--- src/rtl/pciedma_pkg.sv ---
// Shared constants, FSM state type and helpers for the pciedma completion transmitter.
package pciedma_pkg;

  localparam logic [7:0] FMT_TYPE_CPLD = 8'h4A;
  localparam logic [7:0] FMT_TYPE_CPL  = 8'h0A;
  localparam logic [2:0] CPL_SC        = 3'b000;
  localparam logic [2:0] CPL_UR        = 3'b001;

  typedef enum logic [2:0] {
    ST_IDLE,
    ST_CRED,
    ST_REQ,
    ST_HDR,
    ST_DATA
  } cpl_state_t;

  // Six header halfwords; element 0 goes on the wire first.
  typedef logic [5:0][15:0] cpl_hdr_t;

  // Data credits (16-byte units) needed for a read of len_dw DWs.
  function automatic logic [8:0] cpld_needed(input logic [9:0] len_dw);
    logic [10:0] sum;
    sum = {1'b0, len_dw} + 11'd3;
    return sum[10:2];
  endfunction

endpackage

--- src/rtl/pcie_cpl_tx_if.sv ---
// Request channel from the RX parser plus VC0 completion TX channel of pcie_top.
interface pcie_cpl_tx_if;
  logic        req_valid;
  logic        req_ready;
  logic [15:0] req_id;
  logic [7:0]  req_tag;
  logic [2:0]  req_tc;
  logic [1:0]  req_attr;
  logic [9:0]  req_len_dw;
  logic [11:0] req_addr;

  logic [8:0]  tx_ca_cplh;
  logic [12:0] tx_ca_cpld;
  logic        tx_ca_cpl_recheck;
  logic        tx_req;
  logic        tx_rdy;
  logic        tx_st;
  logic        tx_end;
  logic [15:0] tx_data;

  // master: the completer that sources completion TLPs
  modport master (
    input  req_valid, req_id, req_tag, req_tc, req_attr, req_len_dw, req_addr,
    input  tx_ca_cplh, tx_ca_cpld, tx_ca_cpl_recheck, tx_rdy,
    output req_ready, tx_req, tx_st, tx_end, tx_data
  );

  modport slave (
    output req_valid, req_id, req_tag, req_tc, req_attr, req_len_dw, req_addr,
    output tx_ca_cplh, tx_ca_cpld, tx_ca_cpl_recheck, tx_rdy,
    input  req_ready, tx_req, tx_st, tx_end, tx_data
  );
endinterface

--- src/rtl/pcie_cpl_hdr.sv ---
// Combinational builder of the 3-DW completion header (CplD or UR Cpl) from latched request fields.
module pcie_cpl_hdr
  import pciedma_pkg::*;
(
  input  logic [7:0]  bus_num,
  input  logic [4:0]  dev_num,
  input  logic [2:0]  func_num,
  input  logic [2:0]  tc,
  input  logic [1:0]  attr,
  input  logic [9:0]  len_dw,
  input  logic [7:0]  tag,
  input  logic [15:0] req_id,
  input  logic [6:0]  addr_lo,
  input  logic        ur,
  output cpl_hdr_t    hdr
);

  logic [9:0]  len_f;
  logic [11:0] byte_cnt;

  always_comb begin
    // UR carries no payload: length 0, byte count fixed at 4
    len_f    = ur ? '0 : len_dw;
    byte_cnt = ur ? 12'd4 : {len_dw, 2'b00};
    hdr[0]   = {(ur ? FMT_TYPE_CPL : FMT_TYPE_CPLD), 1'b0, tc, 4'b0000};
    hdr[1]   = {2'b00, attr, 2'b00, len_f};
    hdr[2]   = {bus_num, dev_num, func_num};
    hdr[3]   = {(ur ? CPL_UR : CPL_SC), 1'b0, byte_cnt};
    hdr[4]   = req_id;
    hdr[5]   = {tag, 1'b0, addr_lo};
  end

endmodule

--- src/rtl/pcie_cpl_tx.sv ---
// Completion transmitter: accepts decoded memory reads, checks credits, emits CplD/UR Cpl on VC0 TX.
module pcie_cpl_tx
  import pciedma_pkg::*;
#(
  parameter int MAX_LEN_DW = 16,
  parameter int ADDR_W     = 11
) (
  input  logic              pcie_clk,
  input  logic              sys_rst,
  input  logic [7:0]        bus_num,
  input  logic [4:0]        dev_num,
  input  logic [2:0]        func_num,
  output logic [ADDR_W-1:0] rd_addr,
  input  logic [15:0]       rd_data,
  pcie_cpl_tx_if.master     cpl
);

  cpl_state_t        state, state_d;
  logic [10:0]       cnt, cnt_d;
  logic              tx_req_d, tx_st_d, tx_end_d;
  logic [15:0]       tx_data_d;
  logic [ADDR_W-1:0] rd_addr_d;

  logic [15:0] id_q;
  logic [7:0]  tag_q;
  logic [2:0]  tc_q;
  logic [1:0]  attr_q;
  logic [9:0]  len_q;
  logic [11:0] addr_q;
  logic        addr_unused;

  logic        ur;
  logic        cred_ok;
  cpl_hdr_t    hdr;

  assign cpl.req_ready = (state == ST_IDLE) & ~sys_rst;
  assign ur            = (len_q == '0) || (len_q > 10'(MAX_LEN_DW));
  assign addr_unused   = ^addr_q;

  assign cred_ok = (cpl.tx_ca_cplh != '0) &&
                   (ur || cpl.tx_ca_cpld[12] ||
                    ({3'b000, cpld_needed(len_q)} <= cpl.tx_ca_cpld[11:0]));

  always_ff @(posedge pcie_clk) begin
    if (cpl.req_valid && cpl.req_ready) begin
      id_q   <= cpl.req_id;
      tag_q  <= cpl.req_tag;
      tc_q   <= cpl.req_tc;
      attr_q <= cpl.req_attr;
      len_q  <= cpl.req_len_dw;
      addr_q <= cpl.req_addr;
    end
  end

  pcie_cpl_hdr u_hdr (
    .bus_num  (bus_num),
    .dev_num  (dev_num),
    .func_num (func_num),
    .tc       (tc_q),
    .attr     (attr_q),
    .len_dw   (len_q),
    .tag      (tag_q),
    .req_id   (id_q),
    .addr_lo  (addr_q[6:0]),
    .ur       (ur),
    .hdr      (hdr)
  );

  always_ff @(posedge pcie_clk) begin
    if (sys_rst) begin
      state       <= ST_IDLE;
      cnt         <= '0;
      cpl.tx_req  <= 1'b0;
      cpl.tx_st   <= 1'b0;
      cpl.tx_end  <= 1'b0;
      cpl.tx_data <= '0;
      rd_addr     <= '0;
    end else begin
      state       <= state_d;
      cnt         <= cnt_d;
      cpl.tx_req  <= tx_req_d;
      cpl.tx_st   <= tx_st_d;
      cpl.tx_end  <= tx_end_d;
      cpl.tx_data <= tx_data_d;
      rd_addr     <= rd_addr_d;
    end
  end

  // Outputs are registered, so each state computes the halfword shown in the following cycle.
  // BRAM base goes out two cycles ahead of the first data word to cover its read latency.
  always_comb begin
    state_d   = state;
    cnt_d     = cnt;
    tx_req_d  = 1'b0;
    tx_st_d   = 1'b0;
    tx_end_d  = 1'b0;
    tx_data_d = '0;
    rd_addr_d = rd_addr;
    unique case (state)
      ST_IDLE: begin
        if (cpl.req_valid) state_d = ST_CRED;
      end
      ST_CRED: begin
        if (cred_ok) begin
          state_d  = ST_REQ;
          tx_req_d = 1'b1;
        end
      end
      ST_REQ: begin
        if (cpl.tx_ca_cpl_recheck) begin
          state_d = ST_CRED;
        end else if (cpl.tx_rdy) begin
          state_d   = ST_HDR;
          tx_st_d   = 1'b1;
          tx_data_d = hdr[0];
          cnt_d     = 11'd1;
        end else begin
          tx_req_d = 1'b1;
        end
      end
      ST_HDR: begin
        tx_data_d = hdr[cnt[2:0]];
        cnt_d     = cnt + 11'd1;
        if (cnt == 11'd4 && !ur) rd_addr_d = addr_q[ADDR_W:1];
        if (cnt == 11'd5) begin
          if (ur) begin
            tx_end_d = 1'b1;
            state_d  = ST_IDLE;
          end else begin
            state_d   = ST_DATA;
            cnt_d     = '0;
            rd_addr_d = rd_addr + ADDR_W'(1);
          end
        end
      end
      ST_DATA: begin
        tx_data_d = rd_data;
        rd_addr_d = rd_addr + ADDR_W'(1);
        cnt_d     = cnt + 11'd1;
        if (cnt == ({len_q, 1'b0} - 11'd1)) begin
          tx_end_d = 1'b1;
          state_d  = ST_IDLE;
        end
      end
      default: state_d = ST_IDLE;
    endcase
  end

endmodule
--- src/flat_wrapper.sv ---
// flat-port wrapper written by rule: the top's interface ports become plain ports
module pcie_cpl_tx_flat import pciedma_pkg::*;
#(
  parameter int MAX_LEN_DW = 16,
  parameter int ADDR_W     = 11
)
  (pcie_clk, sys_rst, bus_num, dev_num, func_num, rd_addr, rd_data, cpl_req_valid, cpl_req_id, cpl_req_tag, cpl_req_tc, cpl_req_attr, cpl_req_len_dw, cpl_req_addr, cpl_tx_ca_cplh, cpl_tx_ca_cpld, cpl_tx_ca_cpl_recheck, cpl_tx_rdy, cpl_req_ready, cpl_tx_req, cpl_tx_st, cpl_tx_end, cpl_tx_data);
  pcie_cpl_tx_if cpl_i ();
  input  logic pcie_clk;
  input  logic sys_rst;
  input  logic [7:0] bus_num;
  input  logic [4:0] dev_num;
  input  logic [2:0] func_num;
  output logic [ADDR_W-1:0] rd_addr;
  input  logic [15:0] rd_data;
  input wire logic [$bits(cpl_i.req_valid)-1:0] cpl_req_valid;
  input wire logic [$bits(cpl_i.req_id)-1:0] cpl_req_id;
  input wire logic [$bits(cpl_i.req_tag)-1:0] cpl_req_tag;
  input wire logic [$bits(cpl_i.req_tc)-1:0] cpl_req_tc;
  input wire logic [$bits(cpl_i.req_attr)-1:0] cpl_req_attr;
  input wire logic [$bits(cpl_i.req_len_dw)-1:0] cpl_req_len_dw;
  input wire logic [$bits(cpl_i.req_addr)-1:0] cpl_req_addr;
  input wire logic [$bits(cpl_i.tx_ca_cplh)-1:0] cpl_tx_ca_cplh;
  input wire logic [$bits(cpl_i.tx_ca_cpld)-1:0] cpl_tx_ca_cpld;
  input wire logic [$bits(cpl_i.tx_ca_cpl_recheck)-1:0] cpl_tx_ca_cpl_recheck;
  input wire logic [$bits(cpl_i.tx_rdy)-1:0] cpl_tx_rdy;
  output wire logic [$bits(cpl_i.req_ready)-1:0] cpl_req_ready;
  output wire logic [$bits(cpl_i.tx_req)-1:0] cpl_tx_req;
  output wire logic [$bits(cpl_i.tx_st)-1:0] cpl_tx_st;
  output wire logic [$bits(cpl_i.tx_end)-1:0] cpl_tx_end;
  output wire logic [$bits(cpl_i.tx_data)-1:0] cpl_tx_data;
  assign cpl_i.req_valid = cpl_req_valid;
  assign cpl_i.req_id = cpl_req_id;
  assign cpl_i.req_tag = cpl_req_tag;
  assign cpl_i.req_tc = cpl_req_tc;
  assign cpl_i.req_attr = cpl_req_attr;
  assign cpl_i.req_len_dw = cpl_req_len_dw;
  assign cpl_i.req_addr = cpl_req_addr;
  assign cpl_i.tx_ca_cplh = cpl_tx_ca_cplh;
  assign cpl_i.tx_ca_cpld = cpl_tx_ca_cpld;
  assign cpl_i.tx_ca_cpl_recheck = cpl_tx_ca_cpl_recheck;
  assign cpl_i.tx_rdy = cpl_tx_rdy;
  assign cpl_req_ready = cpl_i.req_ready;
  assign cpl_tx_req = cpl_i.tx_req;
  assign cpl_tx_st = cpl_i.tx_st;
  assign cpl_tx_end = cpl_i.tx_end;
  assign cpl_tx_data = cpl_i.tx_data;
  pcie_cpl_tx #(.MAX_LEN_DW(MAX_LEN_DW), .ADDR_W(ADDR_W)) u_core (.pcie_clk(pcie_clk), .sys_rst(sys_rst), .bus_num(bus_num), .dev_num(dev_num), .func_num(func_num), .rd_addr(rd_addr), .rd_data(rd_data), .cpl(cpl_i));
endmodule
--- config.mk ---
export PLATFORM = ihp-sg13g2
export DESIGN_NAME = pcie_cpl_tx_flat
export DESIGN_NICKNAME = d
export VERILOG_FILES = /design/src/rtl/pciedma_pkg.sv /design/src/rtl/pcie_cpl_tx_if.sv /design/src/rtl/pcie_cpl_hdr.sv /design/src/rtl/pcie_cpl_tx.sv /design/src/flat_wrapper.sv
export SDC_FILE = /design/constraint.sdc
export NUM_CORES = 1
export LEC_CHECK = 0
export ABC_CLOCK_PERIOD_IN_PS = 2600
export BUFFER_PORTS_ARGS = -buffer_cell sg13g2_buf_2
export CORE_MARGIN = 20
export CORE_UTILIZATION = 60
export CTS_BUF_LIST = sg13g2_buf_4
export DETAILED_ROUTE_END_ITERATION = 16
export PLACE_DENSITY = 0.87
export SLEW_MARGIN = 20
export SYNTH_ARGS = -nofsm -noshare
export SYNTH_HDL_FRONTEND = slang
export SYNTH_SLANG_ARGS = --single-unit
--- constraint.sdc ---
create_clock -name pcie_clk -period 2.6 [get_ports pcie_clk]
set_input_delay 0.26 -clock pcie_clk [delete_from_list [all_inputs] [get_ports pcie_clk]]
set_output_delay 0.26 -clock pcie_clk [all_outputs]
set_load 0.03 [all_outputs]
==> qor.csv, run 1 <==
metric,value,unit
status,finished with violations,
violations_in_the_final_reports,fanout limit,
first_pass_grt_wire_length,34870,µm
post-layout-total-power,3.511,mW
clk_root_buffer_cell,buf_4,
number_of_max_fanout_violations_in_the_final_report,1,
clock_pin_transition_on_the_worst_setup_and_hold_timing_paths,0.05,ns
rr_endpoint,u_core.state[1],
hpwlAfterDp,18860,µm
fin_worst_skew,0.01070,ns
grt_max_degree,17,
leakage_power,320.2,nW
total_negative_setup_slacks,0,ns
setup.worst_path.end_class,flop,
area.growth.synth_to_final,19.03,%
insertion_delay,0.29,ns
buffer_ports.inserted,140,
diodes,0,
firstDrtPassIters,5,
die_height,170.5,µm
rrSetupSlack,0.76,ns
cts_max_level,4,
fin_crit_sh,0.7082,
seq_cells_post_synth,95,
total_of_cells_resized_after_clock_tree_synthesis,0,
max-clock-path-buffers,2,
drive_gt1_frac,0.1940,
core_outline_area,16230,µm²
holdPathEnd,u_core.cpl.tx_data[2],
tap_cells,0,
layout_common_cells,"buf_2, dfrbpq_1, tiehi",
drt_wl_total,22820,µm
synthesis.yosys.warnings,1,
number_of_buffers_added_by_the_clock_tree_synthesis_step,17,
holdCritStartpoint,rd_data[2],
clkSinkCount,95,
vdd.ir_drop.worst,5.029,mV
final-setup-viol-count,0,
timing.fmax,0.5431,GHz
finish.net_count,972,
synth.top_cells.by_area,"dfrbpq_1, mux2_1, o21ai_1",
initialDrtViolationCount,472,
synth_top_cell_area_share,0.4554,
worst_slew_margin_relative_to_its_limit,0.8498,
grt_setup_unrepaired,false,
die_w,170.5,µm
worst_hold_path_type,primary input to flop,
layout_commonest_cell,buf_2,
syn_area,10220,µm²
dr_total_vias,5340,
fin_crit,1.841,ns
synth_flop_cell,dfrbpq_1,
gp_congestion,0.5362,
instance_area_after_placement,11910,µm²
ctsHoldBuffers,0,
cp-start-kind,flop,
worst_hold_path.num_cells,3,
slew_viol_final,0,
cts_tree,built,
max_slew.worst_pin.slew,0.3765,ns
viasPerCell,6.202,
worstPathRequired,2.77,ns
routed_wire_length_per_instance,26.50,µm
io_count,141,
floorplan.die_area,29080,µm²
grt_util_all_layers,0.1056,
synth.yosys.seq_area_share,0.4554,
synthesized_area_divided_by_synthesized_cell_count,16.56,µm²
critical_path.max_fanout,8,
drv.max_cap_violation_count,0,
arrival,2.01,ns
std_cell_rows,33,
vias_in_the_first_global_route,5208,
drc,0,
final-hold-violation-count,0,
crit_type,flop to flop,
synth.distinct_cells,37,
antenna_found_initial,0,
cell_count_after_synthesis,617,
antenna_violating_nets_post_route,0,
initial_utilization,0.6299,
post-cts-setup-buffer-count,0,
timing.rr.start,u_core.len_q[0],
depth_of_the_worst_register_to_register_path,8,
final_area,12170,µm²
post-synth-top-area-cell,dfrbpq_1,
power.density_cell_area,288.6,nW/µm²
grt_remaining_overflow,0,
[stage by stage]
stage,std cells,util,setup slack (ns),hold slack (ns)
2_1_floorplan,711,-,1.159,0.2970
3_3_place_gp,843,0.7342,0.9097,0.2996
3_5_place_dp,843,0.7342,0.7825,0.3079
4_1_cts,861,0.7497,0.7510,0.1200
5_1_grt,861,0.7497,0.5924,0.1229
6_report,861,0.7497,0.7586,0.1379
[metal layers]
metal	global-route usage	share of wire	wire length [µm]	up-vias
Metal4	0.002844	0.069	1571	10
Metal2	0.2837	0.52	11840	2391
Metal1	-	-	-	2663
Metal5	0	0.0028	63	-
Metal3	0.1520	0.41	9343	276
[flip-flops by register name, indices dropped and copies added (netlist names)]
| name | count |
|---|---|
| u_core.addr_q | 12 |
| u_core.attr_q | 2 |
| u_core.cnt | 11 |
| u_core.cpl.tx_data | 16 |
| u_core.cpl.tx_end | 1 |
| u_core.cpl.tx_req | 1 |
| u_core.cpl.tx_st | 1 |
| u_core.id_q | 16 |
| u_core.len_q | 10 |
| u_core.rd_addr | 11 |
| u_core.state | 3 |
| u_core.tag_q | 8 |
| u_core.tc_q | 3 |
[Yosys cell counts, types with 10 or more instances]
| cell type | instances |
|---|---|
| a21oi_1 | 36 |
| a221oi_1 | 10 |
| a22oi_1 | 35 |
| and2_1 | 16 |
| buf_1 | 24 |
| buf_2 | 14 |
| dfrbpq_1 | 95 |
| inv_1 | 22 |
| mux2_1 | 66 |
| nand2_1 | 44 |
| nand3_1 | 26 |
| nand4_1 | 12 |
| nor2_1 | 53 |
| nor2b_1 | 17 |
| nor3_1 | 12 |
| o21ai_1 | 55 |
[worst max-delay path: stages, from the launching register on]
cell,delay (ns)
dfrbpq_1,0.23
buf_1,0.14
o21ai_1,0.34
or3_1,0.20
mux2_1,0.17
a221oi_1,0.18
o21ai_1,0.09
o21ai_1,0.21
a21o_1,0.16
[where the power goes]
| part | internal [mW] | switching [mW] | total [mW] |
|---|---|---|---|
| logic | 0.301 | 0.286 | 0.587 |
| clock network | 0.240 | 0.312 | 0.552 |
| registers | 2.25 | 0.119 | 2.37 |
| total | 2.79 | 0.717 | 3.51 |
[worst max-delay path by stage]
stage	from	to	slack [ns]	cells past startpoint
final	u_core.len_q[0]	u_core.state[1]	0.76	8
after global routing	u_core.len_q[0]	u_core.state[1]	0.59	8
after CTS	u_core.len_q[0]	u_core.state[1]	0.75	8
after detailed placement	u_core.len_q[0]	u_core.state[1]	0.78	8
after global placement	u_core.len_q[0]	u_core.cpl.tx_req	0.91	8
after floorplan	u_core.len_q[0]	u_core.cpl.tx_end	1.16	9
[cells by family after synthesis]
family,share of synthesized area
simple gates,0.2024
compound gates,0.1408
flops,0.4554
buf+inv,0.06924
mux,0.1172
xor+xnor,0.01420
other cells,0.0007102
[cell type report]
type / instances / area (µm²)
clock buffer: 17 / 246.8
clock inverter: 1 / 5.443
fill: 739 / 4061
inverter: 23 / 127.0
multi-input combinational: 446 / 4852
sequential: 95 / 4654
tie: 95 / 689.5
timing repair buffer: 184 / 1591
Power figures use the tool's default switching activity.
==> inputs of run 2 (changes only) <==
--- a/config.mk
+++ b/config.mk
@@ -5,13 +5,14 @@
 export SDC_FILE = /design/constraint.sdc
 export NUM_CORES = 1
 export LEC_CHECK = 0
-export ABC_CLOCK_PERIOD_IN_PS = 2600
+export ABC_AREA = 1
+export ABC_CLOCK_PERIOD_IN_PS = 1900
 export BUFFER_PORTS_ARGS = -buffer_cell sg13g2_buf_2
 export CORE_MARGIN = 20
-export CORE_UTILIZATION = 60
+export CORE_UTILIZATION = 56
 export CTS_BUF_LIST = sg13g2_buf_4
 export DETAILED_ROUTE_END_ITERATION = 16
-export PLACE_DENSITY = 0.87
+export PLACE_DENSITY = 0.83
 export SLEW_MARGIN = 20
 export SYNTH_ARGS = -nofsm -noshare
 export SYNTH_HDL_FRONTEND = slang
==> constraint.sdc (replaced) <==
create_clock -name pcie_clk -period 1.9 [get_ports pcie_clk]
set_input_delay 0.19 -clock pcie_clk [delete_from_list [all_inputs] [get_ports pcie_clk]]
set_output_delay 0.19 -clock pcie_clk [all_outputs]
set_load 0.03 [all_outputs]
==> qor.csv, run 2 <==
metric,value,unit
synth.top_cells.by_area,"dfrbpq_1, mux2_1, a21oi_1",
vias_in_the_first_global_route,4974,
worst_hold_path_type,primary input to flop,
final-hold-violation-count,0,
worstPathRequired,2.07,ns
holdCritStartpoint,sys_rst,
seq_cells_post_synth,95,
fin_worst_skew,0.006993,ns
synth.yosys.seq_area_share,0.4752,
cts_tree,built,
firstDrtPassIters,4,
crit_type,flop to flop,
layout_common_cells,"buf_2, tiehi, dfrbpq_1",
antenna_found_initial,0,
std_cell_rows,34,
cp-start-kind,flop,
worst_slew_margin_relative_to_its_limit,0.8505,
layout_commonest_cell,buf_2,
number_of_max_fanout_violations_in_the_final_report,1,
max_slew.worst_pin.slew,0.3748,ns
diodes,0,
gp_congestion,0.5107,
timing.fmax,0.5428,GHz
clock_pin_transition_on_the_worst_setup_and_hold_timing_paths,0.05,ns
ctsHoldBuffers,0,
rrSetupSlack,0.06,ns
top_regs,"u_core.cpl.tx_data: 16 flops, u_core.id_q: 16 flops, u_core.addr_q: 12 flops",
drt_wl_total,22270,µm
postLayoutSetupSlackWorst,0.05787,ns
hpwlAfterDp,18080,µm
status,finished with violations,
io_count,141,
setup.worst_path.end_class,flop,
dr_wl_metal3,9074,µm
routed_wire_length_per_instance,24.66,µm
synth_flop_cell,dfrbpq_1,
drive_gt1_frac,0.2326,
floorplan.die_area,29670,µm²
route.layer.metal2.wl,12180,µm
number_of_buffers_added_by_the_clock_tree_synthesis_step,17,
clk_root_buffer_cell,buf_4,
area.growth.synth_to_final,23.71,%
cts_max_level,4,
antenna_violating_nets_post_route,0,
buffer_ports.inserted,140,
synth.most_common_cell,dfrbpq_1,
clkSinkCount,95,
initialDrtViolationCount,344,
drv.max_cap_violation_count,0,
initial_utilization,0.5773,
rr_endpoint,u_core.state[0],
grt_setup_unrepaired,true,
leakage_power,361.2,nW
insertion_delay,0.29,ns
holdPathEnd,u_core.rd_addr[9],
finish.net_count,1014,
yosys-top-cells-count,"dfrbpq_1, a21oi_1, nand2_1, inv_1, nor2_1",
die_height,172.2,µm
total_negative_setup_slacks,0,ns
slew_viol_final,0,
worst_hold_path.num_cells,2,
synth.distinct_cells,36,
grt_max_degree,17,
fin_crit,1.842,ns
violations_in_the_final_reports,fanout limit,
utilization,0.7142,
core_outline_area,16960,µm²
hold_slack,0.05618,ns
critical_path.max_fanout,5,
viasPerCell,5.651,
dr_total_vias,5103,
arrival,2.01,ns
die_w,172.2,µm
cell_count_after_synthesis,631,
fin_crit_sh,0.9695,
first_pass_grt_wire_length,33640,µm
timing.rr.start,u_core.len_q[1],
depth_of_the_worst_register_to_register_path,19,
worst_setup_path_startpoint,u_core.len_q[1],
vdd.ir_drop.worst,5.494,mV
syn_area,9794,µm²
power.density_cell_area,506.2,nW/µm²
synth_top_cell_area_share,0.4752,
grt_remaining_overflow,0,
synthesized_area_divided_by_synthesized_cell_count,15.52,µm²
synthesis.yosys.warnings,1,
post-synth-top-area-cell,dfrbpq_1,
post-layout-total-power,6.133,mW
max-clock-path-buffers,2,
post-place-ws,-0.001798,ns
dr_wl_metal4,1004,µm
drc,0,
grt_util_all_layers,0.1010,
tap_cells,0,
final-setup-viol-count,0,
## run 2: cell count changes in the layout (fill, tap and decap cells not counted), sizes merged, moves of 11 or more
cell / before / now
inv: 24 / 69
nand3: 26 / 42
o21ai: 55 / 30
nand2: 45 / 77
a22oi: 35 / 17
nor2b: 18 / 5
nor2: 55 / 67
a21oi: 36 / 72
xnor2: 6 / 17
mux2: 66 / 41
## run 2: through the flow
stage | cells | cell area, µm²
floorplan | 725 | 10480
global placement | 869 | 11690
detailed placement | 869 | 11690
CTS | 889 | 11960
global route | 903 | 12120
finish | 903 | 12120
## run 2: kinds of logic after synthesis
group,synth area share
AOI/OAI and AO/OA,0.1318
muxes,0.07596
DFF,0.4752
buffers and inverters,0.07114
xor gates and xnor gates,0.02816
and+or+nand+nor,0.2169
other,0.0007411
## run 2: timing repair
| action | 4_1_cts | 5_1_grt |
|---|---|---|
| setup buffers | 2 | 14 |
| gates resized for setup | 0 | 16 |
| pin swaps | 1 | 12 |
| hold endpoints to repair | 0 | 0 |
| setup endpoints to repair | 1 | 12 |
## run 2: layout make-up
type                    count  area (µm²)
flip-flops and latches     95        4665
multi-input cells         436        4472
clock inverters             1       5.443
tie cells                  95       689.5
clock buffers              17       246.8
inverters                  68       388.3
fillers                   843        4848
repair buffers            191        1649
## run 2: worst max-delay path, stage by stage (launching register included)
cell      delay [ns]
dfrbpq_2        0.22
nor2_2          0.12
nand2_2         0.09
nor2_2          0.11
nand2_2         0.08
nor2_2          0.09
inv_2           0.04
nor2_2          0.07
xnor2_1         0.10
and2_1          0.10
nor3_2          0.12
nand2_2         0.07
nand2_2         0.04
inv_2           0.03
nor3_2          0.11
and2_2          0.15
nand2_2         0.06
nand2_2         0.04
nand2_2         0.05
nor2b_2         0.05
## run 2: power breakdown
| part | total (mW) | internal [mW] | switching [mW] |
|---|---|---|---|
| logic | 1.62 | 0.743 | 0.875 |
| registers | 3.75 | 3.47 | 0.280 |
| clock network | 0.762 | 0.329 | 0.433 |
## run 2: worst max-delay path by stage
| stage | to | slack [ns] | depth (start not counted) |
|---|---|---|---|
| 4_1_cts | u_core.state[0] | 0.03 | 18 |
| 3_3_place_gp | u_core.state[0] | 0.14 | 17 |
| 5_1_grt | u_core.state[0] | -0.04 | 19 |
| 3_5_place_dp | u_core.state[0] | -0.002 | 18 |
| 6_report | u_core.state[0] | 0.06 | 19 |
| 2_1_floorplan | u_core.state[0] | 0.27 | 20 |
## run 2: metal layers
metal   global-route usage  part of all wire
Metal2              0.2739              0.55
Metal3              0.1442              0.41
Metal4            0.001243             0.045
Metal5                   0           0.00040
